--- config.mk ---
export PLATFORM = asap7
export DESIGN_NAME = bitwise_logic_pipe_flat
export DESIGN_NICKNAME = d
export VERILOG_FILES = /design/src/rtl/bitwise_logic_pipe_if.sv /design/src/rtl/bitwise_logic_pipe.sv /design/src/flat_wrapper.sv
export SDC_FILE = /design/constraint.sdc
export NUM_CORES = 1
export LEC_CHECK = 0
export BUFFER_PORTS_ARGS = -buffer_cell BUFx2_ASAP7_75t_R
export CORE_UTILIZATION = 57
export CORNER = BC
export CTS_CLUSTER_SIZE = 10
export DETAILED_ROUTE_END_ITERATION = 8
export PLACE_DENSITY = 0.85
export SYNTH_ARGS = -nofsm -noshare
export SYNTH_HDL_FRONTEND = slang
export SYNTH_SLANG_ARGS = --single-unit
--- constraint.sdc ---
# times in ps, capacitances in fF
create_clock -name clk -period 310 [get_ports clk]
set_input_delay 93 -clock clk [delete_from_list [all_inputs] [get_ports clk]]
set_output_delay 93 -clock clk [all_outputs]
set_load 2 [all_outputs]
--- src/rtl/bitwise_logic_pipe_if.sv ---
// Streaming handshake bundle for bitwise_logic_pipe: operand/op request side and
// FIFO result side, each with valid/ready.
interface bitwise_logic_pipe_if #(
  parameter int unsigned WIDTH = 2,
  parameter int unsigned DEPTH = 2
);
  localparam int unsigned CntW = $clog2(DEPTH + 1);

  logic             in_valid;
  logic             in_ready;
  logic [2:0]       in_op;
  logic [WIDTH-1:0] in_a;
  logic [WIDTH-1:0] in_b;
  logic             in_chain;
  logic             acc_clr;
  logic             out_valid;
  logic             out_ready;
  logic [WIDTH-1:0] out_y;
  logic             out_red_and;
  logic             out_red_or;
  logic             out_parity;
  logic [CntW-1:0]  out_count;

  modport master (
    output in_valid, in_op, in_a, in_b, in_chain, acc_clr, out_ready,
    input  in_ready, out_valid, out_y, out_red_and, out_red_or, out_parity, out_count
  );

  modport slave (
    input  in_valid, in_op, in_a, in_b, in_chain, acc_clr, out_ready,
    output in_ready, out_valid, out_y, out_red_and, out_red_or, out_parity, out_count
  );
endinterface

--- src/rtl/bitwise_logic_pipe.sv ---
// Bitwise op unit with optional accumulator chaining, buffered through a
// DEPTH-entry output FIFO with valid/ready on both sides.
module bitwise_logic_pipe #(
  parameter int unsigned WIDTH = 2,
  parameter int unsigned DEPTH = 2
) (
  input logic                 clk,
  input logic                 rst_n,
  bitwise_logic_pipe_if.slave bus
);
  localparam int unsigned PtrW = (DEPTH > 1) ? $clog2(DEPTH) : 1;
  localparam int unsigned CntW = $clog2(DEPTH + 1);
  localparam logic [CntW-1:0] Full = CntW'(DEPTH);

  logic [WIDTH-1:0] mem_q [DEPTH];
  logic [WIDTH-1:0] mem_d [DEPTH];
  logic [PtrW-1:0]  wr_ptr_q, wr_ptr_d;
  logic [PtrW-1:0]  rd_ptr_q, rd_ptr_d;
  logic [CntW-1:0]  count_q, count_d;
  logic [WIDTH-1:0] acc_q, acc_d;

  logic [WIDTH-1:0] op_a;
  logic [WIDTH-1:0] result;
  logic             push;
  logic             pop;
  logic             not_empty;
  logic [WIDTH-1:0] head;

  always_comb begin
    op_a   = bus.in_chain ? acc_q : bus.in_a;
    result = '0;
    case (bus.in_op)
      3'd0:    result = op_a & bus.in_b;
      3'd1:    result = op_a | bus.in_b;
      3'd2:    result = op_a ^ bus.in_b;
      3'd3:    result = ~(op_a & bus.in_b);
      3'd4:    result = ~(op_a | bus.in_b);
      3'd5:    result = ~(op_a ^ bus.in_b);
      3'd6:    result = op_a & ~bus.in_b;
      default: result = op_a;
    endcase
  end

  // Ready depends only on registered occupancy: a full FIFO never bypasses.
  assign not_empty = (count_q != '0);
  assign push      = bus.in_valid && (count_q != Full);
  assign pop       = not_empty && bus.out_ready;

  always_comb begin
    mem_d    = mem_q;
    wr_ptr_d = wr_ptr_q;
    rd_ptr_d = rd_ptr_q;
    count_d  = count_q;
    acc_d    = acc_q;

    if (push) begin
      mem_d[wr_ptr_q] = result;
      wr_ptr_d        = wr_ptr_q + PtrW'(1);
      acc_d           = result;
    end else if (bus.acc_clr) begin
      acc_d = '0;
    end

    if (pop) begin
      rd_ptr_d = rd_ptr_q + PtrW'(1);
    end

    case ({push, pop})
      2'b10:   count_d = count_q + CntW'(1);
      2'b01:   count_d = count_q - CntW'(1);
      default: count_d = count_q;
    endcase
  end

  always_ff @(posedge clk or negedge rst_n) begin
    if (!rst_n) begin
      mem_q    <= '{default: '0};
      wr_ptr_q <= '0;
      rd_ptr_q <= '0;
      count_q  <= '0;
      acc_q    <= '0;
    end else begin
      mem_q    <= mem_d;
      wr_ptr_q <= wr_ptr_d;
      rd_ptr_q <= rd_ptr_d;
      count_q  <= count_d;
      acc_q    <= acc_d;
    end
  end

  // Empty FIFO presents zeros rather than whatever the head slot last held.
  assign head            = not_empty ? mem_q[rd_ptr_q] : '0;
  assign bus.in_ready    = (count_q != Full);
  assign bus.out_valid   = not_empty;
  assign bus.out_y       = head;
  assign bus.out_red_and = not_empty & (&head);
  assign bus.out_red_or  = |head;
  assign bus.out_parity  = ^head;
  assign bus.out_count   = count_q;
endmodule

--- src/flat_wrapper.sv ---
// flat-port wrapper written by rule: the top's interface ports become plain ports
module bitwise_logic_pipe_flat 
#(
  parameter int unsigned WIDTH = 2,
  parameter int unsigned DEPTH = 2
)
  (clk, rst_n, bus_in_valid, bus_in_op, bus_in_a, bus_in_b, bus_in_chain, bus_acc_clr, bus_out_ready, bus_in_ready, bus_out_valid, bus_out_y, bus_out_red_and, bus_out_red_or, bus_out_parity, bus_out_count);
  bitwise_logic_pipe_if #(.WIDTH(WIDTH), .DEPTH(DEPTH)) bus_i ();
  input logic clk;
  input logic rst_n;
  input wire logic [$bits(bus_i.in_valid)-1:0] bus_in_valid;
  input wire logic [$bits(bus_i.in_op)-1:0] bus_in_op;
  input wire logic [$bits(bus_i.in_a)-1:0] bus_in_a;
  input wire logic [$bits(bus_i.in_b)-1:0] bus_in_b;
  input wire logic [$bits(bus_i.in_chain)-1:0] bus_in_chain;
  input wire logic [$bits(bus_i.acc_clr)-1:0] bus_acc_clr;
  input wire logic [$bits(bus_i.out_ready)-1:0] bus_out_ready;
  output wire logic [$bits(bus_i.in_ready)-1:0] bus_in_ready;
  output wire logic [$bits(bus_i.out_valid)-1:0] bus_out_valid;
  output wire logic [$bits(bus_i.out_y)-1:0] bus_out_y;
  output wire logic [$bits(bus_i.out_red_and)-1:0] bus_out_red_and;
  output wire logic [$bits(bus_i.out_red_or)-1:0] bus_out_red_or;
  output wire logic [$bits(bus_i.out_parity)-1:0] bus_out_parity;
  output wire logic [$bits(bus_i.out_count)-1:0] bus_out_count;
  assign bus_i.in_valid = bus_in_valid;
  assign bus_i.in_op = bus_in_op;
  assign bus_i.in_a = bus_in_a;
  assign bus_i.in_b = bus_in_b;
  assign bus_i.in_chain = bus_in_chain;
  assign bus_i.acc_clr = bus_acc_clr;
  assign bus_i.out_ready = bus_out_ready;
  assign bus_in_ready = bus_i.in_ready;
  assign bus_out_valid = bus_i.out_valid;
  assign bus_out_y = bus_i.out_y;
  assign bus_out_red_and = bus_i.out_red_and;
  assign bus_out_red_or = bus_i.out_red_or;
  assign bus_out_parity = bus_i.out_parity;
  assign bus_out_count = bus_i.out_count;
  bitwise_logic_pipe #(.WIDTH(WIDTH), .DEPTH(DEPTH)) u_core (.clk(clk), .rst_n(rst_n), .bus(bus_i));
endmodule
# Word-level counts from Yosys, hierarchy flattened
# Cells that the tools add are included.
# totals
regBits,10
input_bits,13
out_inout_bits,9
elab_cells,55
# op_classes
n_addsub,4
n_lt_le_gt_ge,3
n_eq_ne,9
muxes,12
bitwise_logic,11
n_reduce_logical,10
# ops
operator,n
two-way mux 2 bit,8
case mux 2 bit (7 select lines),1
== test 3 bit (second input constant),3
NOT 2 bit,4
== test 3 x 2 -> 1 bit (second input constant),2
nonzero test 2 bit,3
AND 2 bit,2
bitwise mux 4 bit,1
greater-or-equal comparator 2 bit (second input constant),2
NOT 1 -> 2 bit,2
case mux 2 bit (2 select lines),1
== test 3 x 1 -> 1 bit (second input constant),1
logical AND 1 bit,3
logical NOT 3 bit,1
adder 1 bit (second input constant),2
adder 2 x 1 -> 2 bit (second input constant),1
demux 2 bit (select 1 bit),1
== test 2 x 1 -> 1 bit (second input constant),1
== test 2 bit (second input constant),1
less-than comparator 2 x 1 -> 1 bit (second input constant),1
!= test 2 bit (second input constant),1
OR 2 bit,1
AND reduction 2 bit,1
OR reduction 2 bit,1
other kinds (4),4

# Logic depth before layout (Yosys ltp)
# Gate-level depths: netlist (run 1).
# logic_depth
word_depth,7
depth_mapped,5
mapped_depth_nobuf,4

# Worst setup path before layout (run 1)
# OpenSTA, ideal clock, no wires.
# synth_timing
kind,flip-flop to output port
from,register u_core.count_q[0] (netlist: u_core.bus.out_count[0])
to,output bus_out_parity
arrival_ps,146.5
required_ps,217.0
path_slack_ps,70.5
path_stages_with_launch,5
n_path_buf,1
path_cell_list,DFFASRHQNx1 > NAND2x2 > OA211x2 > BUFx3 > XOR2x2
# synth_between
elab_chain_len,3
# synth_rtl
item,line_no,source
"start, declared",bitwise_logic_pipe.sv:19,"logic [CntW-1:0] count_q, count_d;"
"start signal, assigned",bitwise_logic_pipe.sv:86,count_q <= count_d;
nonzero test 2 bit,bitwise_logic_pipe.sv:45,assign not_empty = (count_q != '0);
named net bus_out_valid,flat_wrapper.sv:19,output wire logic [$bits(bus_i.out_valid)-1:0] bus_out_valid;
two-way mux 2 bit,bitwise_logic_pipe.sv:92,assign head = not_empty ? mem_q[rd_ptr_q] : '0;
named net bus_out_y[1],flat_wrapper.sv:20,output wire logic [$bits(bus_i.out_y)-1:0] bus_out_y;
XOR reduction 2 bit,bitwise_logic_pipe.sv:98,assign bus.out_parity = ^head;
"end, declared",flat_wrapper.sv:23,output wire logic [$bits(bus_i.out_parity)-1:0] bus_out_parity;
# The timed path passes the listed nets, and every way through them passes these cells.

# Worst setup path in the final report (run 1)
# layout_timing
from,register u_core.count_q[0] (netlist: u_core.bus.out_count[0])
to,output bus_out_parity
# layout_between
elab_chain_len,3
# layout_rtl
item,line_no
nonzero test 2 bit,bitwise_logic_pipe.sv:45
two-way mux 2 bit,bitwise_logic_pipe.sv:92
XOR reduction 2 bit,bitwise_logic_pipe.sv:98
# Every way passes these cells.

==> summary.md, run 1 <==
| Metric | Value |
|---|---|
| Status | `finished clean` |
| Slew @ Worst Pin | `61.7 ps` |
| Final wirelength | `191 µm` |
| Max-capacitance violation count | `0` |
| Worst-path fanout max | `6` |
| Number of CTS-inserted buffers | `3` |
| Warnings from Yosys | `1` |
| Nets | `134` |
| Cts hold-fix bufs | `0` |
| Die area | `41.9 µm²` |
| Clk sinks | `10` |
| Final Setup Violations | `0` |
| DR iter-0 viols | `10` |
| Most common cell after layout, fill and taps aside | `BUFx2` |
| Clock Skew | `1.70 ps` |
| M3 routed WL | `88 µm` |
| Global route total overflow | `0` |
| Hold Crit Class | `flip-flop to flip-flop` |
| Setup TNS | `0 ps` |
| Die W | `6.47 µm` |
| Most frequent cells in the layout | `24 x BUFx2, 12 x INVx1, 10 x NAND2x1, 10 x DFFASRHQNx1, 10 x TIEHIx1` |
| M4 WL | `23 µm` |
| Area Overhead vs Synth | `23.1%` |
| Final GP Congestion | `0.483` |
| Core area | `19.1 µm²` |
| RSZ-0062 raised after global routing | `no` |
| # rows | `16` |
| Cell count after synthesis | `90` |
| Filler cell count | `111` |
| Slew headroom | `80.7%` |
| Hold Fails Final Rpt | `0` |
| Routed Antenna Nets | `0` |
| Crit. End Element | `output pin` |
| Post-CTS setup buffers | `0` |
| Syn Area/Cell | `0.127 µm²` |
| GR Layer Usage M2 | `13.1%` |
| I/O pin count | `22` |
| Clock root cell | `BUFx2` |
| Die height | `6.47 µm` |
| Residual DRC count | `0` |
| Post-CTS sizing | `0` |
| Critical path origin | `u_core.bus.out_count[0]$_DFFE_PN0P_` |
| Leakage | `0.00730 µW` |
| Worst Path Required | `217 ps` |
| Crit path to | `bus_out_parity` |
| Clk pwr share | `10.4%` |
| Ant diodes | `0` |
| Crit. path cell count | `4` |
| Share of layout cells above drive strength 1 | `38.7%` |
| Max clock buf depth | `2` |
| Via Count | `862` |
| Sequential share of power | `34.7%` |
| Post-DP HPWL | `164 µm` |
| Synthesized area | `11.4 µm²` |
| H-Tree Depth | `1` |
| Worst-Skew Late Latency | `29 ps` |
| DR pass1 iterations | `2` |
| Max Fclk | `3660 MHz` |
| GRT M4 Usage | `3.20%` |
| Reg2reg start | `u_core.bus.out_count[0]$_DFFE_PN0P_` |
| Initial core utilization | `59.6%` |
| Psw | `103 µW` |
| Hold wc startpoint | `u_core.mem_q[1]$_DFFE_PN0P_` |
| M2 wire length | `67 µm` |
| #FFs+latches synth | `10` |
| Gr busiest metal | `M2` |
| Max incr delay on CP | `66 ps` |
| Reg-to-Reg End | `u_core.mem_q[2]$_DFFE_PN0P_` |
| Sw Ratio | `38.2%` |
| DR WL/cell | `1.26 µm` |
| Distinct cell type count after synthesis | `26` |
| I/O Buffers | `21` |
| Comb pwr share | `54.9%` |
| Clk slew on worst S/H paths | `13 ps` |
| Pwr Total | `269 µW` |
| M3 GRT Util | `11.9%` |
| Pin count of the biggest net entering global routing | `12` |
| CP top delay family | `flip-flops` |
| Final Max Slew Viols | `0` |
| R2r worst-path depth | `4` |
| Sequential-to-total area share from yosys stat | `33.2%` |
| Post-route minimum period | `273 ps` |
| Via density | `5.71` |
| Vias in the first global route | `837` |
| P_int | `167 µW` |
| Crit path launch type | `flip-flop` |
| CTS tree | `built` |
| Tcrit/Tclk final | `88.2%` |
| Crit path kind | `flip-flop to output pin` |
| Crit path buf inv count | `1` |
| Register-to-Register Setup Slack | `144 ps` |
| Worst VDD drop | `8.67 mV` |
| CP max-delay cell | `DFFASRHQNx1` |
| Critical path cell sequence | `NAND2x2, OA211x2, XOR2x2, BUFx2` |
| First-pass GRT wire length | `343 µm` |
| GRT Total Usage | `6.40%` |
| PwrDens | `19200 mW/mm²` |
| Worst EP arrival | `180 ps` |
[power groups by stage]
stage	logic, µW	clock network [µW]	registers [µW]
2_1_floorplan	121	0	92.5
3_3_place_gp	147	0	94.1
3_5_place_dp	148	0	94.8
4_1_cts	149	28.5	93.5
5_1_grt	154	31.2	95.1
6_report	148	27.9	93.6
[how the worst min path moves through the flow]
stage,to,cells past startpoint
2_1_floorplan,u_core.mem_q[0]$_DFFE_PN0P_,2
3_3_place_gp,u_core.mem_q[1]$_DFFE_PN0P_,2
3_5_place_dp,u_core.mem_q[1]$_DFFE_PN0P_,2
4_1_cts,u_core.mem_q[1]$_DFFE_PN0P_,2
5_1_grt,u_core.mem_q[1]$_DFFE_PN0P_,2
6_report,u_core.mem_q[1]$_DFFE_PN0P_,2
[layer usage]
metal	up-vias	share of wire, %
M6	0	0
M4	19	12
M5	0	6.3
M7	-	0
M2	430	35
M3	59	46
M1	354	-
[kinds of logic (layout without fill, tap and decap cells)]
family	after synthesis	in the layout	share of synthesized area [%]
simple gates	36	36	29.5
compound gates	20	20	20.6
buf+inv	18	38	9.72
flops	10	10	33.2
xor+xnor	3	3	4.22
fa+ha+maj	2	2	2.30
other cells	1	10	0.384
[through the flow]
step                      setup WS [ps]  area [µm²]  cells  hold slack, ps  utilization (%)
final                              36.6        14.0    151            47.1             73.4
after global routing               29.4        14.0    151            49.7             73.4
after CTS                          36.3        14.0    151            47.2             73.4
after detailed placement           69.1        13.8    148            47.0             72.3
after global placement             71.5        13.8    148            46.6             72.3
after floorplan                    70.5        11.8     99            44.8                -
[cell type report]
class	count	area [µm²]	share of cell area [%]
clock buffer	3	0.219	1.56
multi-input combinational	61	6.46	46.0
tie	10	0.437	3.12
sequential	10	3.79	27.0
tap	32	0.933	6.65
inverter	14	0.671	4.78
timing repair buffer	21	1.53	10.9
[tightest hold or removal path, delay by kind of cell (launching register included)]
family,cells,cell delay (ps)
flip-flops,1,38
AO/OA/AOI/OAI,1,14
buffers and inverters,1,7
[cell usage after synthesis, drive strengths merged]
master,instances,area (µm²)
AND3,7,0.612
OA21,1,0.102
NAND2,11,1.02
MAJ,2,0.262
BUF,4,0.437
INV,14,0.671
AO31,2,0.467
AO21,8,0.700
OAI22,1,0.146
OR3,5,0.437
AND2,7,0.612
NOR3,2,0.321
OA211,2,0.233
DFFASRHQN,10,3.79
OR2,2,0.175
NOR2,1,0.0875
AO32,6,0.700
OR4,1,0.102
XNOR2,2,0.321
XOR2,1,0.160
TIEHI,1,0.0437
[flip-flops by register name (all words and copies together) (netlist names)]
name	count
u_core.bus.out_count	2
u_core.acc_q	2
u_core.mem_q	4
u_core.wr_ptr_q	1
u_core.rd_ptr_q	1
(Power assumes the default switching activity.)
==> run 2: changes to the inputs <==
==> constraint.sdc (replaced) <==
# times in ps, capacitances in fF
create_clock -name clk -period 310 [get_ports clk]
set_input_delay 31 -clock clk [delete_from_list [all_inputs] [get_ports clk]]
set_output_delay 31 -clock clk [all_outputs]
set_load 2 [all_outputs]
==> run 2 against run 1 <==
- via count is 2.4% higher
- power is 0.58% higher
- utilization is 0.38 points higher
- non-clock buffer count is 1 higher
- critical path depth stayed put
- register-to-register slack hardly changed
- flip-flop and latch count stayed put
- sequential power is 0.4% higher
- clock skew is 0.38 ps lower
- clock power is 3% higher
- critical endpoint unchanged
- highest routed layer unchanged
==> summary.md, run 2 (synthesis results as in run 1) <==
| Metric | Value |
|---|---|
| Status | `finished clean` |
| Worst-Skew Late Latency | `29 ps` |
| I/O Buffers | `21` |
| Clock root cell | `BUFx2` |
| Leakage | `0.00734 µW` |
| Global route total overflow | `0` |
| Tcrit/Tclk final | `68.4%` |
| First-pass GRT wire length | `332 µm` |
| Max-capacitance violation count | `0` |
| Largest Register | `u_core.mem_q` |
| Die area | `41.9 µm²` |
| Worst EP arrival | `181 ps` |
| Pin count of the biggest net entering global routing | `12` |
| Clk sinks | `10` |
| Crit path launch type | `flip-flop` |
| Gr busiest metal | `M3` |
| DR iter-0 viols | `15` |
| Reg2reg start | `u_core.bus.out_count[0]$_DFFE_PN0P_` |
| Max FFs per register | `4` |
| Place WS | `131 ps` |
| Final GP Congestion | `0.483` |
| GRT Total Usage | `6.19%` |
| M3 GRT Util | `12.0%` |
| I/O pin count | `22` |
| Clock Skew | `1.31 ps` |
| PwrDens | `19200 mW/mm²` |
| GR Layer Usage M2 | `11.9%` |
| Most frequent cells in the layout | `25 x BUFx2, 12 x INVx1, 10 x NAND2x1, 10 x DFFASRHQNx1, 10 x TIEHIx1` |
| Hold Crit Class | `input port to async pin` |
| Number of CTS-inserted buffers | `3` |
| Register-to-Register Setup Slack | `144 ps` |
| Residual DRC count | `0` |
| Routed Antenna Nets | `0` |
| Final wirelength | `198 µm` |
| Clk slew on worst S/H paths | `13 ps` |
| Nets | `135` |
| Area Overhead vs Synth | `23.8%` |
| Via density | `5.81` |
| Post-CTS setup buffers | `0` |
| Crit path kind | `flip-flop to output pin` |
| # rows | `16` |
| RSZ-0062 raised after global routing | `no` |
| DR pass1 iterations | `2` |
| Via Count | `883` |
| Final Setup Violations | `0` |
| Most common cell after layout, fill and taps aside | `BUFx2` |
| Share of layout cells above drive strength 1 | `39.2%` |
| H-Tree Depth | `1` |
| Worst Path Required | `279 ps` |
| Initial core utilization | `59.6%` |
| Slew @ Worst Pin | `63.4 ps` |
| Worst VDD drop | `9.93 mV` |
| R2r worst-path depth | `4` |
| Slew headroom | `80.2%` |
| Worst Slack Setup Final | `98.0 ps` |
| Setup TNS | `0 ps` |
| Vias in the first global route | `859` |
| Hold Fails Final Rpt | `0` |
| Post-DP HPWL | `164 µm` |
| Max clock buf depth | `2` |
| Reg-to-Reg End | `u_core.mem_q[2]$_DFFE_PN0P_` |
| DR WL/cell | `1.30 µm` |
| Crit. End Element | `output pin` |
| Max Fclk | `4720 MHz` |
| CTS tree | `built` |
| Die height | `6.47 µm` |
| Worst-path fanout max | `6` |
| Final Max Slew Viols | `0` |
| GRT M4 Usage | `3.30%` |
| Ant diodes | `0` |
| Post-route minimum period | `212 ps` |
| Core area | `19.1 µm²` |
| Die W | `6.47 µm` |
## run 2: changes by cell type in the layout (fill, tap and decap cells not counted)
| cell | before | now |
|---|---|---|
| BUFx2 | 24 | 25 |
## run 2: critical path, stage by stage (launching register included)
cell         delay [ps]
DFFASRHQNx1          66
NAND2x2              12
OA211x2              33
XOR2x2               25
BUFx2                14
## run 2: what timing repair did
item / 4_1_cts / 5_1_grt
gates resized for setup: 0 / 0
hold endpoints to repair: 0 / 1
hold buffers: 0 / 1
## run 2: worst max-delay path by stage
stage	startpoint	depth (start not counted)	slack, ps	end
2_1_floorplan	u_core.bus.out_count[0]$_DFFE_PN0P_	4	132	bus_out_parity
3_3_place_gp	u_core.bus.out_count[0]$_DFFE_PN0P_	4	133	bus_out_parity
3_5_place_dp	u_core.bus.out_count[0]$_DFFE_PN0P_	4	131	bus_out_parity
4_1_cts	u_core.bus.out_count[0]$_DFFE_PN0P_	4	99	bus_out_parity
5_1_grt	u_core.bus.out_count[0]$_DFFE_PN0P_	4	91	bus_out_parity
6_report	u_core.bus.out_count[0]$_DFFE_PN0P_	4	98	bus_out_parity
## run 2: layout make-up
type / count / area, µm²
clock buffers: 3 / 0.219
fillers: 106 / 5.02
inverters: 14 / 0.671
multi-input cells: 61 / 6.46
flip-flops and latches: 10 / 3.79
well taps: 32 / 0.933
tie cells: 10 / 0.437
repair buffers: 22 / 1.60
## run 2: where the power goes
group / switching, µW / internal [µW] / total, µW
registers: 22.3 / 71.6 / 94.0
logic: 66.3 / 82.1 / 148
clock network: 15.5 / 13.0 / 28.6
total: 104 / 167 / 271
## run 2: stage by stage
stage | util [%] | hold slack, ps | std cells | total power [µW] | instance area, µm²
after global routing | 73.8 | 11.6 | 152 | 281 | 14.1
final | 73.8 | 11.8 | 152 | 271 | 14.1
after global placement | 72.3 | 35.9 | 148 | 241 | 13.8
after floorplan | - | 14.1 | 99 | 214 | 11.8
after detailed placement | 72.3 | 35.9 | 148 | 243 | 13.8
after CTS | 73.4 | 0.712 | 151 | 271 | 14.0
## run 2: layer usage
metal,share of wire [%],wire (µm),vias up
M1,-,-,356
M2,35,70,466
M3,48,95,43
M4,9.1,18,18
M5,7.6,15,0
M6,0,0,0
M7,0,0,-
==> run 3: changes to the inputs <==
--- a/config.mk
+++ b/config.mk
@@ -5,12 +5,14 @@
 export SDC_FILE = /design/constraint.sdc
 export NUM_CORES = 1
 export LEC_CHECK = 0
+export ABC_AREA = 1
 export BUFFER_PORTS_ARGS = -buffer_cell BUFx2_ASAP7_75t_R
-export CORE_UTILIZATION = 57
+export CORE_ASPECT_RATIO = 1.75
+export CORE_UTILIZATION = 50
 export CORNER = BC
 export CTS_CLUSTER_SIZE = 10
 export DETAILED_ROUTE_END_ITERATION = 8
-export PLACE_DENSITY = 0.85
+export PLACE_DENSITY = 0.77
 export SYNTH_ARGS = -nofsm -noshare
 export SYNTH_HDL_FRONTEND = slang
 export SYNTH_SLANG_ARGS = --single-unit
==> constraint.sdc (replaced) <==
# times in ps, capacitances in fF
create_clock -name clk -period 180 [get_ports clk]
set_input_delay 18 -clock clk [delete_from_list [all_inputs] [get_ports clk]]
set_output_delay 18 -clock clk [all_outputs]
set_load 2 [all_outputs]
==> run 3 against run 2 <==
- the run now ends with setup timing unresolved
- die area rose by 29%
- clock power rose to 2.7 times the previous value
- clock skew increased by 0.16 ps
- count of clock-buffer cells in the layout is 1 higher
- hold slack got worse by 7.2 ps
- flip-flop and latch count unchanged
- power rose to 2.6 times the previous value
- critical path type unchanged
- highest routed layer unchanged
==> summary.md, run 3 <==
| Metric | Value |
|---|---|
| Final hold slack | `4.52 ps` |
| Crit path launch type | `flip-flop` |
| Vias in the first global route | `1122` |
| Post-route minimum period | `182 ps` |
| Clock Skew | `1.47 ps` |
| Tcrit/Tclk final | `101%` |
| Worst-path fanout max | `4` |
| Residual DRC count | `0` |
| I/O Buffers | `21` |
| Worst Path Required | `162 ps` |
| Fin cells | `202` |
| Max incr delay on CP | `49 ps` |
| Slew @ Worst Pin | `42.5 ps` |
| Clk sinks | `10` |
| Most frequent cells in the layout | `23 x BUFx2, 19 x INVx1, 14 x NAND2x1` |
| Routed Antenna Nets | `0` |
| Setup TNS | `-2.16 ps` |
| Cell count after synthesis | `117` |
| I/O pin count | `22` |
| GRT Total Usage | `5.88%` |
| Largest Register | `u_core.mem_q` |
| Via density | `5.18` |
| Die area | `54.1 µm²` |
| Worst Slack Setup Final | `-2.16 ps` |
| Synthesized area | `14.0 µm²` |
| DR iter-0 viols | `9` |
| Sequential-to-total area share from yosys stat | `27.0%` |
| Most common cell in the netlist | `INVx1` |
| Pin count of the biggest net entering global routing | `11` |
| Max FFs per register | `4` |
| Clk slew on worst S/H paths | `14 ps` |
| Commonest cells post-synth | `20 x INVx1, 14 x NAND2x1, 11 x OAI21x1` |
| PwrDens | `39100 mW/mm²` |
| CTS tree | `built` |
| Worst VDD drop | `11.4 mV` |
| Crit. End Element | `output pin` |
| Share of layout cells above drive strength 1 | `35.5%` |
| Nets | `166` |
| Final wirelength | `242 µm` |
| Area Overhead vs Synth | `27.5%` |
| CP max-delay cell | `DFFASRHQNx1` |
| Core area | `26.6 µm²` |
| Syn Area/Cell | `0.120 µm²` |
| Leakage | `0.00956 µW` |
| Number of CTS-inserted buffers | `3` |
| Distinct cell type count after synthesis | `26` |
| Inst Count DP | `195` |
| Critical path origin | `u_core.rd_ptr_q$_DFFE_PN0P_` |
| Synth area leaders | `DFFASRHQNx1 27%, OAI21x1 9.1%, NAND2x1 8.7%` |
| Hold Fails Final Rpt | `0` |
| Clock root cell | `BUFx2` |
| Most common cell after layout, fill and taps aside | `BUFx2` |
| Hold Crit Class | `input port to flip-flop` |
| Ys flop type | `DFFASRHQNx1` |
| Die W | `6.00 µm` |
| Ant diodes | `0` |
| Failing checks | `setup timing` |
| Async set or reset register ratio after synthesis | `100%` |
| H-Tree Depth | `1` |
| Hold wc startpoint | `bus_acc_clr` |
| # rows | `25` |
| Slew headroom | `86.7%` |
| Final GP Congestion | `0.486` |
| Max-capacitance violation count | `0` |
| Synth top area share | `27.0%` |
| Via Count | `1047` |
| Place WS | `15.8 ps` |
| Initial core utilization | `52.7%` |
| Post-synth top area cell | `DFFASRHQNx1` |
| Worst EP arrival | `164 ps` |
| Critical path cell sequence | `AND2x2, INVx1, OA211x2, XNOR2x2, BUFx3` |
| Warnings from Yosys | `1` |
| RSZ-0062 raised after global routing | `yes` |
| #FFs+latches synth | `10` |
| Post-DP HPWL | `216 µm` |
| Reg2reg start | `u_core.acc_q[1]$_DFFE_PN0P_` |
| Crit path kind | `flip-flop to output pin` |
| Max Fclk | `5490 MHz` |
| DR pass1 iterations | `4` |
| Die height | `9.01 µm` |
| Final Max Slew Viols | `0` |
| Global route total overflow | `0` |
| Final Setup Violations | `1` |
| DR WL/cell | `1.20 µm` |
| Pwr Total | `699 µW` |
| First-pass GRT wire length | `408 µm` |
| Worst-Skew Late Latency | `29 ps` |
| Status | `complete, but fails checks` |
| Max clock buf depth | `2` |
run 3: where the power goes:
part | total, µW | internal (µW) | switching (µW)
clock | 76.1 | 47.1 | 29.0
sequential | 173 | 140 | 32.7
combinational | 450 | 226 | 224
total | 699 | 413 | 286
run 3: kinds of logic after synthesis:
logic type | Yosys count | share of synthesized area (%)
XOR/XNOR | 5 | 5.72
AND/OR/NAND/NOR | 49 | 35.1
flip-flops | 10 | 27.0
AO/OA/AOI/OAI | 27 | 22.7
buffers and inverters | 25 | 9.15
other | 1 | 0.312
run 3: routing by layer:
metal	GRT usage, %	vias to the layer above	wire length, µm
M1	-	432	-
M2	9.61	549	66
M3	14.3	46	146
M4	1.37	20	15
M5	2.72	0	14
M6	0	0	0
M7	0	-	0
run 3: repair_timing:
item | in CTS | in global routing
gates resized for setup | 2 | 3
setup endpoints to repair | 3 | 3
endpoints found under the hold margin | 10 | 0
setup buffers | 1 | 0
hold buffers | 2 | 0
pin swaps | 2 | 1
run 3: layout make-up:
cell class,count,area [µm²]
repair buffers,24,1.81
multi-input cells,81,8.92
flip-flops and latches,10,3.79
fillers,168,8.72
well taps,50,1.46
inverters,23,1.08
clock buffers,4,0.394
tie cells,10,0.437
run 3: path summary, 6_finish.rpt:
path	end	slack, ps	cells past startpoint
max in group asynchronous	u_core.mem_q[1]$_DFFE_PN0P_	159	3
min reg2reg	u_core.mem_q[0]$_DFFE_PN0P_	49	2
min in group asynchronous	u_core.acc_q[0]$_DFFE_PN0P_	10	3
min	u_core.acc_q[1]$_DFFE_PN0P_	5	3
max	bus_out_parity	-2	5
max reg2reg	u_core.mem_q[3]$_DFFE_PN0P_	14	7
run 3: worst max-delay path, delay by kind of cell, from the launching register on:
kind | cells | cell delay (ps)
XOR/XNOR | 1 | 25
flip-flops | 1 | 49
AND/OR/NAND/NOR | 1 | 19
buffers and inverters | 2 | 18
AO/OA/AOI/OAI | 1 | 23
run 3: metrics by stage:
stage                     util (%)  instance area [µm²]
after floorplan                  -                 14.4
after global routing          67.2                 17.9
final                         67.2                 17.9
after CTS                     67.1                 17.8
after detailed placement      64.6                 17.2
after global placement        64.6                 17.2
